Note: the PDK is modified. The flow below ran on ASAP7 with modified .lib files, in which the cells' delays, pin capacitances and power were randomly rescaled. The results are therefore not those of the original ASAP7. The other PDK files (.lef, .gds, wire RC) are unchanged.

**src/rtl/control_fsm.sv**
```systemverilog
// Multi-cycle control FSM for the 16-bit datapath: decodes opcodes into datapath selects/enables,
// sequences two-cycle loads, HALT, single-step debug mode and a saturating retired-instruction count.
module control_fsm #(
   parameter int CNT_W = 16
) (
   input  logic             CLK,
   input  logic             RST,
   input  logic [4:0]       INST,
   input  logic             Zero,
   input  logic             step_mode,
   input  logic             step_req,
   output logic             PCSrc,
   output logic             RegSrc,
   output logic             RegWrEn,
   output logic             ALUSrc,
   output logic [2:0]       ALUopcode,
   output logic             DmemWrEn,
   output logic             WrSrc,
   output logic             PCEn,
   output logic             halted,
   output logic             illegal,
   output logic [CNT_W-1:0] inst_count
);

   typedef enum logic [1:0] {EXEC, MEM, WAIT, HALT} state_t;

   localparam logic [4:0] OP_NOP  = 5'b00000;
   localparam logic [4:0] OP_ADD  = 5'b00001;
   localparam logic [4:0] OP_SUB  = 5'b00010;
   localparam logic [4:0] OP_AND  = 5'b00011;
   localparam logic [4:0] OP_OR   = 5'b00100;
   localparam logic [4:0] OP_SLT  = 5'b00101;
   localparam logic [4:0] OP_ADDI = 5'b01000;
   localparam logic [4:0] OP_LW   = 5'b01001;
   localparam logic [4:0] OP_SW   = 5'b01010;
   localparam logic [4:0] OP_BEQ  = 5'b01100;
   localparam logic [4:0] OP_BNE  = 5'b01101;
   localparam logic [4:0] OP_HALT = 5'b11111;

   state_t state, state_next, retire_next;
   logic   mark_illegal;

   // A retired instruction (PCEn=1) bumps the counter; the counter holds at all-ones.
   always_ff @(posedge CLK) begin
      if (RST) begin
         state      <= step_mode ? WAIT : EXEC;
         illegal    <= 1'b0;
         inst_count <= '0;
      end else begin
         state <= state_next;
         if (mark_illegal)
            illegal <= 1'b1;
         if (PCEn && (inst_count != '1))
            inst_count <= inst_count + CNT_W'(1);
      end
   end

   assign retire_next = step_mode ? WAIT : EXEC;
   assign halted      = (state == HALT);

   always_comb begin
      PCSrc        = 1'b0;
      RegSrc       = 1'b0;
      RegWrEn      = 1'b0;
      ALUSrc       = 1'b0;
      ALUopcode    = 3'b000;
      DmemWrEn     = 1'b0;
      WrSrc        = 1'b0;
      PCEn         = 1'b0;
      mark_illegal = 1'b0;
      state_next   = state;

      case (state)
         EXEC: begin
            state_next = retire_next;
            case (INST)
               OP_NOP: PCEn = 1'b1;
               OP_ADD, OP_SUB, OP_AND, OP_OR, OP_SLT: begin
                  RegSrc    = 1'b1;
                  ALUopcode = INST[2:0] - 3'd1;
                  RegWrEn   = 1'b1;
                  WrSrc     = 1'b1;
                  PCEn      = 1'b1;
               end
               OP_ADDI: begin
                  ALUSrc  = 1'b1;
                  RegWrEn = 1'b1;
                  WrSrc   = 1'b1;
                  PCEn    = 1'b1;
               end
               // Address phase only; the write-back and retire happen in MEM.
               OP_LW: begin
                  ALUSrc     = 1'b1;
                  state_next = MEM;
               end
               OP_SW: begin
                  ALUSrc   = 1'b1;
                  DmemWrEn = 1'b1;
                  PCEn     = 1'b1;
               end
               OP_BEQ, OP_BNE: begin
                  ALUopcode = 3'b001;
                  PCSrc     = INST[0] ? ~Zero : Zero;
                  PCEn      = 1'b1;
               end
               OP_HALT: state_next = HALT;
               default: begin
                  PCEn         = 1'b1;
                  mark_illegal = 1'b1;
               end
            endcase
         end
         MEM: begin
            ALUSrc     = 1'b1;
            RegWrEn    = 1'b1;
            PCEn       = 1'b1;
            state_next = retire_next;
         end
         WAIT: begin
            if (step_req || !step_mode)
               state_next = EXEC;
         end
         HALT: state_next = HALT;
         default: state_next = EXEC;
      endcase

      // Reset wins over everything, including a load caught in MEM.
      if (RST) begin
         PCSrc        = 1'b0;
         RegSrc       = 1'b0;
         RegWrEn      = 1'b0;
         ALUSrc       = 1'b0;
         ALUopcode    = 3'b000;
         DmemWrEn     = 1'b0;
         WrSrc        = 1'b0;
         PCEn         = 1'b0;
         mark_illegal = 1'b0;
      end
   end

endmodule
```
**config.mk**
```make
export PLATFORM = asap7
export DESIGN_NAME = control_fsm
export DESIGN_NICKNAME = d
export VERILOG_FILES = /design/src/rtl/control_fsm.sv
export SDC_FILE = /design/constraint.sdc
export NUM_CORES = 1
export LEC_CHECK = 0
export CAP_MARGIN = 20
export CORE_MARGIN = 1
export CORE_UTILIZATION = 56
export CORNER = TC
export CTS_CLUSTER_SIZE = 20
export DETAILED_ROUTE_END_ITERATION = 8
export DONT_BUFFER_PORTS = 1
export GPL_TIMING_DRIVEN = 0
export PLACE_DENSITY = 0.76
export SLEW_MARGIN = 20
export SYNTH_ARGS = -nofsm -noshare
export SYNTH_HDL_FRONTEND = slang
export SYNTH_SLANG_ARGS = --single-unit
export TC_NLDM_LIB_FILES = /design/modified/asap7sc7p5t_AO_RVT_TT_nldm_211120.lib /design/modified/asap7sc7p5t_INVBUF_RVT_TT_nldm_220122.lib /design/modified/asap7sc7p5t_OA_RVT_TT_nldm_211120.lib /design/modified/asap7sc7p5t_SIMPLE_RVT_TT_nldm_211120.lib /design/modified/asap7sc7p5t_SEQ_RVT_TT_nldm_220123.lib
```
**constraint.sdc**
```tcl
# times in ps, capacitances in fF
create_clock -name CLK -period 287 [get_ports CLK]
set_clock_uncertainty 10 [all_clocks]
set_input_delay 57.4 -clock CLK [delete_from_list [all_inputs] [get_ports CLK]]
set_output_delay 57.4 -clock CLK [all_outputs]
set_load 5 [all_outputs]
```
**asap7_excerpts/config.mk**
```make
# From asap7/config.mk (excerpt)
# A value set with ?= is a default, which the design's own settings replace.
export DONT_USE_CELLS          = *x1p*_ASAP7* *xp*_ASAP7*
export DONT_USE_CELLS          += SDF* ICG*
export IO_PLACER_H             ?= M4
export IO_PLACER_V             ?= M5
export MIN_ROUTING_LAYER       ?= M2
export MIN_CLK_ROUTING_LAYER   ?= M4
export MAX_ROUTING_LAYER       ?= M7
```
**asap7_excerpts/tech.lef**
```lef
# From asap7/lef/asap7_tech_1x_201209.lef (excerpt)
LAYER M1
  TYPE ROUTING ;
  DIRECTION VERTICAL ;
  PITCH 0.036 ;
  WIDTH 0.018 ;
END M1
LAYER M2
  TYPE ROUTING ;
  DIRECTION HORIZONTAL ;
  WIDTH 0.018 ;
  PITCH 0.045 0.036 ;
END M2
LAYER M3
  TYPE ROUTING ;
  DIRECTION VERTICAL ;
  PITCH 0.036 ;
  WIDTH 0.018 ;
END M3
LAYER M4
  TYPE ROUTING ;
  DIRECTION HORIZONTAL ;
  PITCH 0.048 ;
  WIDTH 0.024 ;
END M4
LAYER M5
  TYPE ROUTING ;
  DIRECTION VERTICAL ;
  PITCH 0.048 ;
  WIDTH 0.024 ;
END M5
LAYER M6
  TYPE ROUTING ;
  DIRECTION HORIZONTAL ;
  PITCH 0.064 ;
  WIDTH 0.032 ;
END M6
LAYER M7
  TYPE ROUTING ;
  DIRECTION VERTICAL ;
  PITCH 0.064 ;
  WIDTH 0.032 ;
  TYPE ROUTING ;
  DIRECTION VERTICAL ;
END M7
# From asap7/lef/asap7sc7p5t_28_R_1x_220121a.lef (excerpt)
SITE asap7sc7p5t
  CLASS CORE ;
  SIZE 0.054 BY 0.270 ;
END asap7sc7p5t
```
**asap7_excerpts/setRC.tcl**
```tcl
# From asap7/setRC.tcl (excerpt)
# Resistance in kohm and capacitance in fF, per um of wire. Final timing uses extracted values instead.
set_layer_rc -layer M2 -resistance 4.62311E-02 -capacitance 1.84542E-01
set_layer_rc -layer M3 -resistance 3.63251E-02 -capacitance 1.53955E-01
set_layer_rc -layer M4 -resistance 2.03083E-02 -capacitance 1.89434E-01
set_layer_rc -layer M5 -resistance 1.93005E-02 -capacitance 1.71593E-01
set_layer_rc -layer M6 -resistance 1.18619E-02 -capacitance 1.76146E-01
set_layer_rc -layer M7 -resistance 1.25311E-02 -capacitance 1.47030E-01
set_wire_rc -signal -resistance 3.23151E-02 -capacitance 1.73323E-01
set_wire_rc -clock -resistance 5.13971E-02 -capacitance 1.44549E-01
```
**asap7_excerpts/modified/cells.lib**
```liberty
/* modified .lib: these are not the original PDK's values */
/* An excerpt, not the whole library; the values are the modified ones that the flow read. Cells:
   for some kinds of gate, the type with the most total area after synthesis of run 1. Some cells of
   the worst setup path after layout of run 1 are included. Delay tables are given for some arcs of
   that path, cut to the rows and columns near its slews and loads. The other tables are samples,
   cut to their first index points. All files have the units and conditions of the first. Everything
   else is left out. */
/* /design/modified/asap7sc7p5t_AO_RVT_TT_nldm_211120.lib (modified) */
library (asap7sc7p5t_AO_RVT_TT_nldm_211120) {
  delay_model : table_lookup;
  capacitive_load_unit (1,ff);
  leakage_power_unit : "1pW";
  time_unit : "1ps";
  voltage_unit : "1V";
  nom_voltage : 0.7;
  lu_table_template (delay_template_7x7_x1) {
    variable_1 : input_net_transition;
    variable_2 : total_output_net_capacitance;
  }
  cell (AO21x1_ASAP7_75t_R) {
    area : 0.08748;
    leakage_power () {
      value : 132.253;
    }
    pin (Y) {
      direction : output;
      function : "(A1 * A2) + (B)";
    }
    pin (A1) {
      direction : input;
      capacitance : 0.461501;
      rise_capacitance : 0.461501;
      fall_capacitance : 0.454408;
    }
    pin (A2) {
      direction : input;
      capacitance : 0.473117;
      rise_capacitance : 0.473117;
      fall_capacitance : 0.472776;
    }
    pin (B) {
      direction : input;
      capacitance : 0.473712;
      rise_capacitance : 0.468543;
      fall_capacitance : 0.473712;
    }
  }
  cell (AO21x2_ASAP7_75t_R) {
    area : 0.10206;
    pin (Y) {
      direction : output;
      function : "(A1 * A2) + (B)";
      timing () {
        related_pin : "A1";
        timing_sense : positive_unate;
        timing_type : combinational;
        cell_rise (delay_template_7x7_x1) {
          index_1 ("10, 20, 40, 80");
          index_2 ("1.44, 2.88, 5.76, 11.52");
          values ( \
            "31.0736, 36.3711, 45.5855, 62.6335", \
            "34.304, 39.5748, 48.7793, 65.8001", \
            "39.8448, 45.2544, 54.5413, 71.6122", \
            "48.113, 53.6499, 63.0229, 80.1724" \
          );
        }
      }
    }
    pin (A1) {
      direction : input;
      capacitance : 0.461761;
      rise_capacitance : 0.461761;
      fall_capacitance : 0.455476;
    }
    pin (A2) {
      direction : input;
      capacitance : 0.474594;
      rise_capacitance : 0.474594;
      fall_capacitance : 0.47426;
    }
    pin (B) {
      direction : input;
      capacitance : 0.47513;
      rise_capacitance : 0.469121;
      fall_capacitance : 0.47513;
    }
  }
}
/* /design/modified/asap7sc7p5t_INVBUF_RVT_TT_nldm_220122.lib (modified) */
library (asap7sc7p5t_INVBUF_RVT_TT_nldm_211120) {
  lu_table_template (delay_template_7x7_x1) {
    variable_1 : input_net_transition;
    variable_2 : total_output_net_capacitance;
  }
  power_lut_template (power_template_7x7_x1) {
    variable_1 : input_transition_time;
    variable_2 : total_output_net_capacitance;
  }
  cell (BUFx2_ASAP7_75t_R) {
    area : 0.0729;
    leakage_power () {
      value : 113.234;
    }
    pin (Y) {
      direction : output;
      function : "A";
      timing () {
        related_pin : "A";
        timing_sense : positive_unate;
        timing_type : combinational;
        cell_rise (delay_template_7x7_x1) {
          index_1 ("5, 10");
          index_2 ("1.44, 2.88, 5.76");
          values ( \
            "20.9097, 25.0035, 32.3806", \
            "23.1046, 27.1124, 34.6247" \
          );
        }
      }
    }
    pin (A) {
      direction : input;
      capacitance : 0.560993;
      rise_capacitance : 0.560993;
      fall_capacitance : 0.560941;
    }
  }
  cell (INVx1_ASAP7_75t_R) {
    area : 0.04374;
    leakage_power () {
      value : 41.4386;
    }
    pin (Y) {
      direction : output;
      function : "!A";
      timing () {
        related_pin : "A";
        timing_sense : negative_unate;
        timing_type : combinational;
        cell_fall (delay_template_7x7_x1) {
          index_1 ("20, 40, 80");
          index_2 ("0.72, 1.44");
          values ( \
            "10.7125, 14.1768", \
            "14.0651, 18.892", \
            "18.399, 25.141" \
          );
        }
      }
      internal_power () {
        related_pin : "A";
        rise_power (power_template_7x7_x1) {
          index_1 ("5, 10, 20");
          index_2 ("0.72, 1.44, 2.88");
          values ( \
            "0.161696, 0.165927, 0.168785", \
            "0.154595, 0.158587, 0.159809", \
            "0.152105, 0.154628, 0.159644" \
          );
        }
      }
    }
    pin (A) {
      direction : input;
      capacitance : 0.743914;
      rise_capacitance : 0.743914;
      fall_capacitance : 0.743576;
    }
  }
}
/* /design/modified/asap7sc7p5t_OA_RVT_TT_nldm_211120.lib (modified) */
library (asap7sc7p5t_OA_RVT_TT_nldm_211120) {
  lu_table_template (delay_template_7x7_x1) {
    variable_1 : input_net_transition;
    variable_2 : total_output_net_capacitance;
  }
  cell (OA211x2_ASAP7_75t_R) {
    area : 0.11664;
    leakage_power () {
      value : 153.693;
    }
    pin (Y) {
      direction : output;
      function : "(A1 * B * C) + (A2 * B * C)";
      timing () {
        related_pin : "A1";
        timing_sense : positive_unate;
        timing_type : combinational;
        cell_rise (delay_template_7x7_x1) {
          index_1 ("5, 10, 20");
          index_2 ("1.44, 2.88, 5.76");
          values ( \
            "35.1664, 40.763, 50.107", \
            "37.0499, 42.6535, 51.9865", \
            "41.1873, 46.7706, 56.076" \
          );
        }
      }
    }
    pin (A1) {
      direction : input;
      capacitance : 0.571068;
      rise_capacitance : 0.565254;
      fall_capacitance : 0.571068;
    }
    pin (A2) {
      direction : input;
      capacitance : 0.604782;
      rise_capacitance : 0.604482;
      fall_capacitance : 0.604782;
    }
    pin (B) {
      direction : input;
      capacitance : 0.46076;
      rise_capacitance : 0.46076;
      fall_capacitance : 0.453432;
    }
    pin (C) {
      direction : input;
      capacitance : 0.473211;
      rise_capacitance : 0.473211;
      fall_capacitance : 0.463152;
    }
  }
}
/* /design/modified/asap7sc7p5t_SIMPLE_RVT_TT_nldm_211120.lib (modified) */
library (asap7sc7p5t_SIMPLE_RVT_TT_nldm_211120) {
  lu_table_template (delay_template_7x7_x1) {
    variable_1 : input_net_transition;
    variable_2 : total_output_net_capacitance;
  }
  power_lut_template (power_template_7x7_x1) {
    variable_1 : input_transition_time;
    variable_2 : total_output_net_capacitance;
  }
  cell (AND3x1_ASAP7_75t_R) {
    area : 0.08748;
    leakage_power () {
      value : 96.7296;
    }
    pin (Y) {
      direction : output;
      function : "(A * B * C)";
    }
    pin (A) {
      direction : input;
      capacitance : 0.57796;
      rise_capacitance : 0.57732;
      fall_capacitance : 0.57796;
    }
    pin (B) {
      direction : input;
      capacitance : 0.541955;
      rise_capacitance : 0.541955;
      fall_capacitance : 0.530279;
    }
    pin (C) {
      direction : input;
      capacitance : 0.541244;
      rise_capacitance : 0.541244;
      fall_capacitance : 0.528491;
    }
  }
  cell (AND4x2_ASAP7_75t_R) {
    area : 0.11664;
    pin (Y) {
      direction : output;
      function : "(A * B * C * D)";
      timing () {
        related_pin : "B";
        timing_sense : positive_unate;
        timing_type : combinational;
        cell_rise (delay_template_7x7_x1) {
          index_1 ("20, 40");
          index_2 ("2.88, 5.76, 11.52");
          values ( \
            "41.8774, 49.4747, 62.3817", \
            "46.5953, 54.1277, 67.0247" \
          );
        }
      }
    }
    pin (A) {
      direction : input;
      capacitance : 0.58222;
      rise_capacitance : 0.581271;
      fall_capacitance : 0.58222;
    }
    pin (B) {
      direction : input;
      capacitance : 0.540132;
      rise_capacitance : 0.540132;
      fall_capacitance : 0.529418;
    }
    pin (C) {
      direction : input;
      capacitance : 0.537709;
      rise_capacitance : 0.537709;
      fall_capacitance : 0.525705;
    }
    pin (D) {
      direction : input;
      capacitance : 0.5545;
      rise_capacitance : 0.5545;
      fall_capacitance : 0.542065;
    }
  }
  cell (NAND2x1_ASAP7_75t_R) {
    area : 0.08748;
    leakage_power () {
      value : 93.9726;
    }
    pin (Y) {
      direction : output;
      function : "(!A) + (!B)";
      timing () {
        related_pin : "A";
        timing_sense : negative_unate;
        timing_type : combinational;
        cell_rise (delay_template_7x7_x1) {
          index_1 ("5, 10");
          index_2 ("0.72, 1.44");
          values ( \
            "11.8299, 15.2091", \
            "13.7854, 17.2756" \
          );
        }
      }
    }
    pin (A) {
      direction : input;
      capacitance : 0.851557;
      rise_capacitance : 0.851557;
      fall_capacitance : 0.820415;
    }
    pin (B) {
      direction : input;
      capacitance : 0.851685;
      rise_capacitance : 0.850405;
      fall_capacitance : 0.851685;
    }
  }
  cell (NOR2x1_ASAP7_75t_R) {
    area : 0.08748;
    leakage_power () {
      value : 86.1659;
    }
    pin (Y) {
      direction : output;
      function : "(!A * !B)";
      timing () {
        related_pin : "B";
        timing_sense : negative_unate;
        timing_type : combinational;
        cell_rise (delay_template_7x7_x1) {
          index_1 ("10, 20, 40");
          index_2 ("0.72, 1.44");
          values ( \
            "11.0733, 14.5115", \
            "13.9968, 18.0407", \
            "17.8702, 23.2718" \
          );
        }
      }
      internal_power () {
        related_pin : "B";
        rise_power (power_template_7x7_x1) {
          index_1 ("5, 10");
          index_2 ("0.72, 1.44, 2.88");
          values ( \
            "0.244047, 0.24883, 0.252266", \
            "0.23631, 0.243669, 0.245711" \
          );
        }
      }
    }
    pin (A) {
      direction : input;
      capacitance : 0.921251;
      rise_capacitance : 0.886644;
      fall_capacitance : 0.921251;
    }
    pin (B) {
      direction : input;
      capacitance : 0.935806;
      rise_capacitance : 0.935806;
      fall_capacitance : 0.933533;
    }
  }
  cell (OR3x1_ASAP7_75t_R) {
    area : 0.08748;
    leakage_power () {
      value : 102.738;
    }
    pin (Y) {
      direction : output;
      function : "(A) + (B) + (C)";
      timing () {
        related_pin : "A";
        timing_sense : positive_unate;
        timing_type : combinational;
        cell_fall (delay_template_7x7_x1) {
          index_1 ("5, 10, 20, 40");
          index_2 ("1.44, 2.88, 5.76");
          values ( \
            "25.5261, 30.6939, 39.6338", \
            "26.4317, 31.583, 40.5455", \
            "28.9213, 34.0663, 43.0352", \
            "33.7527, 38.9533, 47.898" \
          );
        }
      }
    }
    pin (A) {
      direction : input;
      capacitance : 0.550103;
      rise_capacitance : 0.550103;
      fall_capacitance : 0.548153;
    }
    pin (B) {
      direction : input;
      capacitance : 0.514348;
      rise_capacitance : 0.503821;
      fall_capacitance : 0.514348;
    }
    pin (C) {
      direction : input;
      capacitance : 0.514614;
      rise_capacitance : 0.503105;
      fall_capacitance : 0.514614;
    }
  }
  cell (XNOR2x2_ASAP7_75t_R) {
    area : 0.16038;
    leakage_power () {
      value : 269.652;
    }
    pin (Y) {
      direction : output;
      function : "(A * B) + (!A * !B)";
      timing () {
        related_pin : "A";
        timing_sense : positive_unate;
        timing_type : combinational;
        when : "B";
        cell_rise (delay_template_7x7_x1) {
          index_1 ("5, 10");
          index_2 ("1.44, 2.88, 5.76");
          values ( \
            "23.4613, 27.4207, 34.2203", \
            "24.6983, 28.6572, 35.4582" \
          );
        }
      }
    }
    pin (A) {
      direction : input;
      capacitance : 0.87539;
      rise_capacitance : 0.871554;
      fall_capacitance : 0.87539;
    }
    pin (B) {
      direction : input;
      capacitance : 0.846313;
      rise_capacitance : 0.846313;
      fall_capacitance : 0.752193;
    }
  }
}
/* /design/modified/asap7sc7p5t_SEQ_RVT_TT_nldm_220123.lib (modified) */
library (asap7sc7p5t_SEQ_RVT_TT_nldm_220123) {
  lu_table_template (delay_template_7x7) {
    variable_1 : input_net_transition;
    variable_2 : total_output_net_capacitance;
  }
  power_lut_template (passive_power_template_7x1) {
    variable_1 : input_transition_time;
  }
  cell (DFFHQNx1_ASAP7_75t_R) {
    area : 0.2916;
    leakage_power () {
      value : 142.437;
    }
    pin (QN) {
      direction : output;
      function : "IQN";
    }
    pin (CLK) {
      direction : input;
      capacitance : 0.460494;
      rise_capacitance : 0.460233;
      fall_capacitance : 0.460494;
      internal_power () {
        when : "(!D * !QN)";
        fall_power (passive_power_template_7x1) {
          index_1 ("5, 10");
          values ( \
            "0.70582, 0.701598" \
          );
        }
      }
    }
    pin (D) {
      direction : input;
      capacitance : 0.542057;
      rise_capacitance : 0.542057;
      fall_capacitance : 0.539035;
    }
    ff (IQN,IQNN) {
      clocked_on : "CLK";
      next_state : "!D";
    }
  }
  cell (DFFHQNx2_ASAP7_75t_R) {
    area : 0.30618;
    pin (QN) {
      direction : output;
      function : "IQN";
      timing () {
        related_pin : "CLK";
        timing_sense : non_unate;
        timing_type : rising_edge;
        cell_rise (delay_template_7x7) {
          index_1 ("10, 20, 40");
          index_2 ("1.44, 2.88");
          values ( \
            "51.9745, 57.2588", \
            "54.9777, 60.2683", \
            "60.0299, 65.3085" \
          );
        }
      }
    }
    pin (CLK) {
      direction : input;
      capacitance : 0.460613;
      rise_capacitance : 0.460613;
      fall_capacitance : 0.460281;
    }
    pin (D) {
      direction : input;
      capacitance : 0.542258;
      rise_capacitance : 0.542258;
      fall_capacitance : 0.539198;
    }
    ff (IQN,IQNN) {
      clocked_on : "CLK";
      next_state : "!D";
    }
  }
}
```
# results with the modified .lib
Cells and area after synthesis of run 1, for the excerpt's cell types.
Instances and area: DFFHQNx1 (count 19, area of all instances 5.540 sq um); INVx1 (count 25, area of all instances 1.094 sq um); NOR2x1 (count 12, area of all instances 1.050 sq um); OR3x1 (count 11, area of all instances 0.962 sq um); AND3x1 (count 10, area of all instances 0.875 sq um); AO21x1 (count 10, area of all instances 0.875 sq um); OA211x2 (count 7, area of all instances 0.816 sq um); XNOR2x2 (count 5, area of all instances 0.802 sq um); NAND2x1 (count 5, area of all instances 0.437 sq um); BUFx2 (count 5, area of all instances 0.364 sq um); other types (22) (count 51, area of all instances 6.401 sq um); total (count 160, area of all instances 19.216 sq um).

Slew, load and delay along the final worst setup path of run 1. Extracted parasitics: loads include the wires, and delays are computed at the effective capacitance, not at the whole load.

Kind: flip-flop to output port. Clock arrival at the launching flip-flop: 57.2 ps.

Arc by arc: DFFHQNx2 (timing arc CLK to QN, transitions rise to rise, input wire delay 0.0 ps, slew at the input 39.9 ps, output load 2.36 fF, cell delay 63.3 ps, output arrival 120.4 ps); INVx1 (timing arc A to Y, transitions rise to fall, input wire delay 0.2 ps, slew at the input 24.3 ps, output load 1.43 fF, cell delay 15.1 ps, output arrival 135.7 ps); OR3x1 (timing arc A to Y, transitions fall to fall, input wire delay 0.1 ps, slew at the input 16.4 ps, output load 1.73 fF, cell delay 29.0 ps, output arrival 164.8 ps); NOR2x1 (timing arc B to Y, transitions fall to rise, input wire delay 0.1 ps, slew at the input 16.7 ps, output load 1.37 fF, cell delay 16.5 ps, output arrival 181.4 ps); AND4x2 (timing arc B to Y, transitions rise to rise, input wire delay 0.1 ps, slew at the input 20.5 ps, output load 6.28 fF, cell delay 50.5 ps, output arrival 232.0 ps); AO21x2 (timing arc A1 to Y, transitions rise to rise, input wire delay 0.4 ps, slew at the input 38.4 ps, output load 5.15 fF, cell delay 51.8 ps, output arrival 284.2 ps).

Data arrival time: 284.8 ps. Required time: 219.6 ps. Slack: -65.2 ps.

# results with the modified .lib
==> results.toml, run 1 <==
[route]
drc = 0
vias_per_cell = 6.65
drt-initial-drc-count = 13
drtAntennaViolNets = 0
wl_m4_um = 42
wl_m2_um = 128
vias = 1443
wl_per_cell_um = 1.70
routed-wl-m3_um = 176
routed_wl_um = 369
dr.pass1.iters = 4

[die]
ios = 38
core-area_um2 = 32.8
die_area_um2 = 61.7
die_width_um = 7.86
start_util_pct = 58.7
num_rows = 21
die_h_um = 7.86

[clock_tree]
cts_tree = "built"
cts.sinks = 19
cts_buffers = 3
cts_root_buf = "BUFx2"
cts.clk_slew.worst_paths_ps = 43
clk_latency_ps = 59
clockBufferDepth = 2
h-tree-depth = 1

[worst_setup_path]
required_ps = 220
crit_path_end_kind = "primary output"
r2r_slack_ps = -45
crit_fanout = 3
criticalPathCategory = "reg2out"
arrival_ps = 285
cp-start-kind = "flop"

[timing]
final_max_slew_viol_count = 0
timing.slew.headroom_pct = 74.1
setup_viol = 21
rsz0062_at_grt = "yes"
worst_pin_slew_ps = 83.0
max_freq_mhz = 2840
finalWorstSetupSlack_ps = -65.2
timing.final.crit_share_pct = 123
hold_viol_final = 0
period_minus_slack_ps = 352
holdWs_ps = 19.5

[run_status]
violations = "negative setup slack"
status = "finished with violations"

[placed_design]
routabilityCongestion = 0.491
dp_hpwl_um = 277
portBuffers = 0
placed_cell_area_um2 = 20.8
dp_cells = 202

[cells_and_area]
n_fill_cell = 187
nets = 186
fin_area_um2 = 22.7
fin_cells = 217
layout-drive-gt1-share_pct = 41.7
multi_input_area_um2 = 12.3
seqCellArea_um2 = 5.55
n_antenna_cell = 0
syn2layout_area_growth_pct = 18.2

[synth]
ys_warn_count = 1
yosysMostFrequentCell = "INVx1"
synth_top_cell_area_share_pct = 28.8
yosysTopAreaCell = "DFFHQNx1"
yosys-top-cells-area = "DFFHQNx1, INVx1, NOR2x1, OR3x1, AND3x1"
synth_ff_type = "DFFHQNx1"
ys_ff_latch = 19
synth.cell_area_um2 = 19.2
synthTopCellsByCount = "INVx1, DFFHQNx1, NOR2x1"
syn_inst = 160
synth_seq_area_share_pct = 28.8
netlist-cell-type-count = 32
syn_area_per_cell_um2 = 0.120
synthesis.nets = 170
async_flop_share_pct = 0

[grt]
grt.total_usage_pct = 7.88
grt_pass1_wl_um = 619
overflow = 0
grt_pass1_vias = 1414
grt_max_degree = 12

[power]
irDropWorstVdd_mv = 6.68
power_density_nw_per_um2 = 7570
p_leak_nw = 17.8

[flow_run]
maxCapViolCount = 0

[worst_hold_path]
min_path_type = "in2reg"
layout by cell type (no fill, tap or decap), types with 2 or more instances in the layout:
cell / n
AND2x2: 6
BUFx3: 6
OR3x1: 11
OR2x2: 2
AND3x1: 9
AND5x2: 2
OAI21x1: 4
OA211x2: 7
AND3x2: 2
INVx1: 23
NAND2x1: 4
AO21x2: 2
AO21x1: 8
OR5x2: 5
OR4x2: 4
DFFHQNx1: 18
XNOR2x2: 5
NOR2x1: 10
OR4x1: 2
INVx2: 2
BUFx2: 10
NOR2x2: 2
OA21x2: 3
AOI211x1: 2
AOI21x1: 4
NOR3x1: 2
BUFx6f: 6
final timing paths:
path / startpoint / to / depth (start not counted)
worst max register to register: state[0]$_SDFFCE_PP0P_ / inst_count[0]$_SDFFE_PP0P_ / 6
worst min register to register: inst_count[15]$_SDFFE_PP0P_ / inst_count[15]$_SDFFE_PP0P_ / 1
worst min-delay path: RST / inst_count[15]$_SDFFE_PP0P_ / 3
worst max-delay path: state[1]$_DFFE_PP_ / ALUopcode[0] / 5
layer usage:
| metal | vias up | share of wire (%) | GRT usage, % |
|---|---|---|---|
| M6 | 0 | 0 | 0 |
| M3 | 87 | 48 | 16.3 |
| M1 | 589 | - | - |
| M2 | 742 | 35 | 15.3 |
| M7 | - | 0 | 0 |
| M4 | 25 | 11 | 4.24 |
| M5 | 0 | 5.7 | 2.81 |
layout make-up:
type                       count  share of cell area [%]
clock inverter                 1                   0.257
sequential                    19                    24.5
inverter                      25                    5.07
clock buffer                   3                   0.963
buffer                         8                    4.69
multi-input combinational    107                    54.3
tap                           42                    5.39
timing repair buffer          12                    4.88
cells by family (layout without fill, tap and decap cells):
| logic type | Yosys count | count (layout) | synth area share, % |
|---|---|---|---|
| flip-flops | 19 | 19 | 28.8 |
| buffers and inverters | 34 | 49 | 10.0 |
| AND/OR/NAND/NOR | 68 | 68 | 35.9 |
| XOR/XNOR | 6 | 6 | 5.01 |
| AO/OA/AOI/OAI | 33 | 33 | 20.3 |
critical path, cell delays in order, from the launching register on:
cell and delay, ps:
DFFHQNx2 63, INVx1 15, OR3x1 29, NOR2x1 16, AND4x2 51, AO21x2 52
power by group:
part / leakage, nW / internal (mW) / switching [mW] / total [mW]
Combinational: 15.0 / 0.0167 / 0.0197 / 0.0364
Clock: 0.211 / 0.0108 / 0.0253 / 0.0360
Sequential: 2.62 / 0.0979 / 0.00155 / 0.0994
Total: 17.8 / 0.125 / 0.0465 / 0.172
sequential cells by signal, summed over array words and instances, names as in the netlist:
name and count:
state 2, illegal 1, inst_count 16
timing repair:
item	CTS	global route
setup endpoints to repair	18	28
gates resized for setup	14	0
pin swaps	13	7
hold buffers	4	0
hold endpoints to repair	2	0
setup buffers	7	1
per-stage QoR:
step | total power, mW | utilization [%] | setup WS [ps] | TNS (ps)
final | 0.172 | 69.3 | -65.2 | -648
after global routing | 0.176 | 69.3 | -77.0 | -923
after detailed placement | 0.134 | 63.4 | -49.8 | -319
after floorplan | 0.131 | - | -27.9 | -133
after CTS | 0.172 | 69.5 | -79.8 | -804
after global placement | 0.133 | 63.4 | -44.2 | -287
Note: power is estimated with default switching activity, not from simulation.
==> run 2: changes to the inputs <==
--- a/config.mk
+++ b/config.mk
@@ -13,7 +13,7 @@
 export DETAILED_ROUTE_END_ITERATION = 8
 export DONT_BUFFER_PORTS = 1
 export GPL_TIMING_DRIVEN = 0
-export PLACE_DENSITY = 0.76
+export PLACE_DENSITY = 0.77
 export SLEW_MARGIN = 20
 export SYNTH_ARGS = -nofsm -noshare
 export SYNTH_HDL_FRONTEND = slang
# results with the modified .lib
==> results.toml, run 2 (synthesis gave the netlist of run 1 again) <==
[cells_and_area]
nets = 194
final_common_cell = "INVx1"
largest_reg_flops = 16
mostFrequentLayoutCells = "INVx1, DFFHQNx1, BUFx3, OR3x1, NOR2x1"
syn2layout_area_growth_pct = 25.0
largestRegisters = "inst_count x16, state x2, illegal x1"
top_register = "inst_count"
n_antenna_cell = 0
final_core_util_pct = 73.3
layout-drive-gt1-share_pct = 44.8
n_fill_cell = 169

[die]
die_width_um = 7.86
die_area_um2 = 61.7
core-area_um2 = 32.8
num_rows = 21
ios = 38
die_h_um = 7.86
start_util_pct = 58.7

[route]
drc = 0
dr.max_layer_used = "M5"
routed_wl_um = 405
wl_m4_um = 49
wl_m2_um = 132
drt-initial-drc-count = 13
vias_per_cell = 6.88
dr.pass1.iters = 2
routed-wl-m3_um = 202
wl_per_cell_um = 1.80
drtAntennaViolNets = 0
vias = 1547

[power]
p_comb_share_pct = 22.1
p_leak_nw = 19.8
power_density_nw_per_um2 = 7260
p_switching_mw = 0.0462
intPower_mw = 0.128
seq_power_share_pct = 57.0
netSwitchingFraction_pct = 26.5
clock_power_share_pct = 20.8
p_total_mw = 0.174
irDropWorstVdd_mv = 6.24

[worst_hold_path]
min_path_type = "in2reg"
worstHoldPathCells = 2

[clock_tree]
clockBufferDepth = 2
hold_buffers = 3
cts.clk_slew.worst_paths_ps = 40
clk_latency_ps = 56
cts_tree = "built"
h-tree-depth = 1
cts.sinks = 19
cts_buffers = 3
cts_root_buf = "BUFx2"

[timing]
max_freq_mhz = 2810
holdWs_ps = -0.797
period_minus_slack_ps = 355
rsz0062_at_grt = "yes"
worst_pin_slew_ps = 82.0
timing.final.crit_share_pct = 124
setup_viol = 26
hold_viol_final = 1
final.setup.tns_ps = -885
final_max_slew_viol_count = 0
timing.slew.headroom_pct = 74.4
finalWorstSetupSlack_ps = -68.4

[run_status]
status = "finished with violations"
violations = "negative hold slack, negative setup slack"

[worst_setup_path]
crit_fanout = 3
reg2reg_depth = 7
arrival_ps = 288
cp-start-kind = "flop"
criticalPathCategory = "reg2out"
crit_path_end_kind = "primary output"
required_ps = 220

[placed_design]
pre_cts_slack_ps = -49.0
portBuffers = 0
routabilityCongestion = 0.495
dp_hpwl_um = 278

[flow_run]
maxCapViolCount = 0

[grt]
overflow = 0
grt_max_degree = 11
grt.total_usage_pct = 8.25
grt_pass1_wl_um = 646
grt_pass1_vias = 1467
## run 2: path summary, 6_finish.rpt
check	startpoint	endpoint	slack, ps
setup / recovery	state[0]$_SDFFCE_PP0P_	ALUopcode[0]	-68
hold / removal	RST	inst_count[15]$_SDFFE_PP0P_	-0.8
setup reg to reg	state[0]$_SDFFCE_PP0P_	inst_count[2]$_SDFFE_PP0P_	-57
hold reg to reg	inst_count[9]$_SDFFE_PP0P_	inst_count[9]$_SDFFE_PP0P_	65
## run 2: per-layer routing
| layer | GRT usage [%] | vias to the layer above |
|---|---|---|
| M4 | 4.10 | 26 |
| M1 | - | 610 |
| M3 | 17.6 | 105 |
| M6 | 0 | 0 |
| M5 | 2.31 | 0 |
| M7 | 0 | - |
| M2 | 16.2 | 806 |
## run 2: final cells by class
| type | count | area [um^2] | area share [%] |
|---|---|---|---|
| Buffer | 8 | 1.06 | 4.43 |
| Multi-Input combinational cell | 109 | 12.9 | 53.8 |
| Timing Repair Buffer | 18 | 1.78 | 7.40 |
| Inverter | 25 | 1.18 | 4.92 |
| Clock buffer | 4 | 0.292 | 1.21 |
| Sequential cell | 19 | 5.55 | 23.1 |
| Tap cell | 42 | 1.22 | 5.10 |
## run 2: power groups by stage
stage	combinational [mW]	sequential, mW	clock, mW
floorplan	0.0271	0.104	0
global placement	0.0289	0.104	0
detailed placement	0.0293	0.104	0
CTS	0.0359	0.0994	0.0368
global route	0.0399	0.0995	0.0397
finish	0.0386	0.0994	0.0363
## run 2: repair_timing
action / CTS / global route
pin swaps: 15 / 14
hold endpoints to repair: 2 / 1
resized for setup: 13 / 11
setup buffers: 7 / 9
setup endpoints to repair: 18 / 25
cloned: 2 / 0
## run 2: worst max-delay path, stage by stage (launching register included)
cell and delay (ps):
DFFHQNx1 63, INVx2 12, OR3x1 33, NOR2x1 19, AND4x2 51, AO21x2 52
## run 2: per-stage QoR
stage          std cells  hold WS [ps]  cell area [um^2]
2_1_floorplan        160          43.1              19.6
5_1_grt              225         -3.78              24.0
4_1_cts              218         0.346              22.9
6_report             225        -0.797              24.0
3_3_place_gp         202          44.3              20.8
3_5_place_dp         202          45.0              20.8
==> run 3: changes to the inputs <==
==> constraint.sdc (replaced) <==
# times in ps, capacitances in fF
create_clock -name CLK -period 287 [get_ports CLK]
set_clock_uncertainty 10 [all_clocks]
set_input_delay 86.1 -clock CLK [delete_from_list [all_inputs] [get_ports CLK]]
set_output_delay 86.1 -clock CLK [all_outputs]
set_load 5 [all_outputs]
# results with the modified .lib
==> results.toml, run 3 (synthesis gave the netlist of run 1 again) <==
[worst_setup_path]
crit_fanout = 4
cp-start-kind = "flop"
arrival_ps = 292
path_cells = "INVx1 -> OR3x1 -> NOR2x1 -> AND4x2 -> AO21x2"
cpPeakStageDelay_ps = 66
criticalPathCategory = "reg2out"
required_ps = 191
crit_path_end_kind = "primary output"
slowest_stage = "DFFHQNx2"

[power]
p_total_mw = 0.177
irDropWorstVdd_mv = 5.93
p_leak_nw = 20.8
power_density_nw_per_um2 = 7190

[cells_and_area]
n_fill_cell = 172
n_antenna_cell = 0
largestRegisters = "inst_count x16, state x2, illegal x1"
syn2layout_area_growth_pct = 28.1
nets = 195
seqCellArea_um2 = 5.55
multi_input_area_um2 = 12.5
top_register = "inst_count"
mostFrequentLayoutCells = "INVx1, DFFHQNx1, BUFx3, OR3x1"
layout-drive-gt1-share_pct = 45.1
final_common_cell = "INVx1"
largest_reg_flops = 16

[timing]
setup_viol = 28
timing.slew.headroom_pct = 72.1
final.setup.tns_ps = -1552
period_minus_slack_ps = 388
final_max_slew_viol_count = 0
worst_pin_slew_ps = 89.3
rsz0062_at_grt = "yes"
hold_viol_final = 0
max_freq_mhz = 2570
timing.final.crit_share_pct = 135
finalWorstSetupSlack_ps = -101

[route]
vias_per_cell = 6.62
dr.pass1.iters = 2
vias = 1497
wl_per_cell_um = 1.71
drc = 0
drtAntennaViolNets = 0
routed_wl_um = 387
drt-initial-drc-count = 17

[worst_hold_path]
min_path_type = "in2reg"

[placed_design]
pre_cts_slack_ps = -72.6
portBuffers = 0
dp_hpwl_um = 271
routabilityCongestion = 0.475

[clock_tree]
cts_tree = "built"
cts.sinks = 19
h-tree-depth = 1
cts_buffers = 3
clk_latency_ps = 58
clockBufferDepth = 2
cts_root_buf = "BUFx2"
cts.clk_slew.worst_paths_ps = 43

[die]
num_rows = 21
die_h_um = 7.86
start_util_pct = 58.7
die_area_um2 = 61.7
core-area_um2 = 32.8
die_width_um = 7.86
ios = 38

[grt]
grt.total_usage_pct = 7.67
grt_pass1_vias = 1460
overflow = 0
grt_max_degree = 12
grt_pass1_wl_um = 609

[run_status]
status = "finished with violations"
violations = "negative setup slack"

[flow_run]
maxCapViolCount = 0
## run 3: cell types whose count changed in the layout (fill, tap and decap cells not counted), sizes merged
| cell | change |
|---|---|
| INV | +1 |
| OA21 | -1 |
| BUF | +2 |
| AO211 | -1 |
## run 3: through the flow
| step | hold WS [ps] | std cells | util, % | area, um^2 |
|---|---|---|---|---|
| floorplan | 43.1 | 160 | - | 20.4 |
| global placement | 44.4 | 202 | 66.1 | 21.7 |
| detailed placement | 45.8 | 202 | 66.1 | 21.7 |
| CTS | 5.21 | 215 | 70.0 | 22.9 |
| global route | 3.72 | 226 | 75.1 | 24.6 |
| finish | 5.61 | 226 | 75.1 | 24.6 |
## run 3: area by class of cell
class | count | area share (%)
inverter | 25 | 4.86
tap | 42 | 4.98
sequential | 19 | 22.6
clock buffer | 3 | 0.889
multi-input combinational | 107 | 50.9
clock inverter | 1 | 0.237
buffer | 8 | 6.34
timing repair buffer | 21 | 9.18
## run 3: routing by layer
metal	global-route usage [%]	wire, um	up-vias
M1	-	-	607
M4	3.54	36	26
M3	15.9	187	77
M5	2.02	21	0
M7	0	0	-
M2	16.0	142	787
M6	0	0	0
## run 3: what timing repair did
| action | CTS | global route |
|---|---|---|
| resized for setup | 4 | 13 |
| cloned | 0 | 0 |
| endpoints found under the setup margin | 18 | 28 |
| setup buffers | 9 | 12 |
| pin swaps | 9 | 14 |
| hold endpoints to repair | 0 | 0 |
| hold buffers | 0 | 0 |
## run 3: power breakdown
group / internal (mW) / switching [mW]
sequential: 0.0978 / 0.00168
clock: 0.0108 / 0.0250
combinational: 0.0209 / 0.0208
## run 3: worst max-delay path, delay by kind of cell (launching register included)
family / cells / cell delay, ps
AOI/OAI and AO/OA: 1 / 53
buffers and inverters: 1 / 15
DFF: 1 / 66
and+or+nand+nor: 3 / 101
## run 3: final timing paths
check	startpoint	endpoint	slack (ps)	cells past startpoint
setup / recovery	state[1]$_DFFE_PP_	ALUopcode[0]	-101	5
hold / removal	RST	inst_count[15]$_SDFFE_PP0P_	6	1
setup reg to reg	state[0]$_SDFFCE_PP0P_	inst_count[1]$_SDFFE_PP0P_	-73	9
hold reg to reg	illegal$_SDFFE_PP0P_	illegal$_SDFFE_PP0P_	44	1
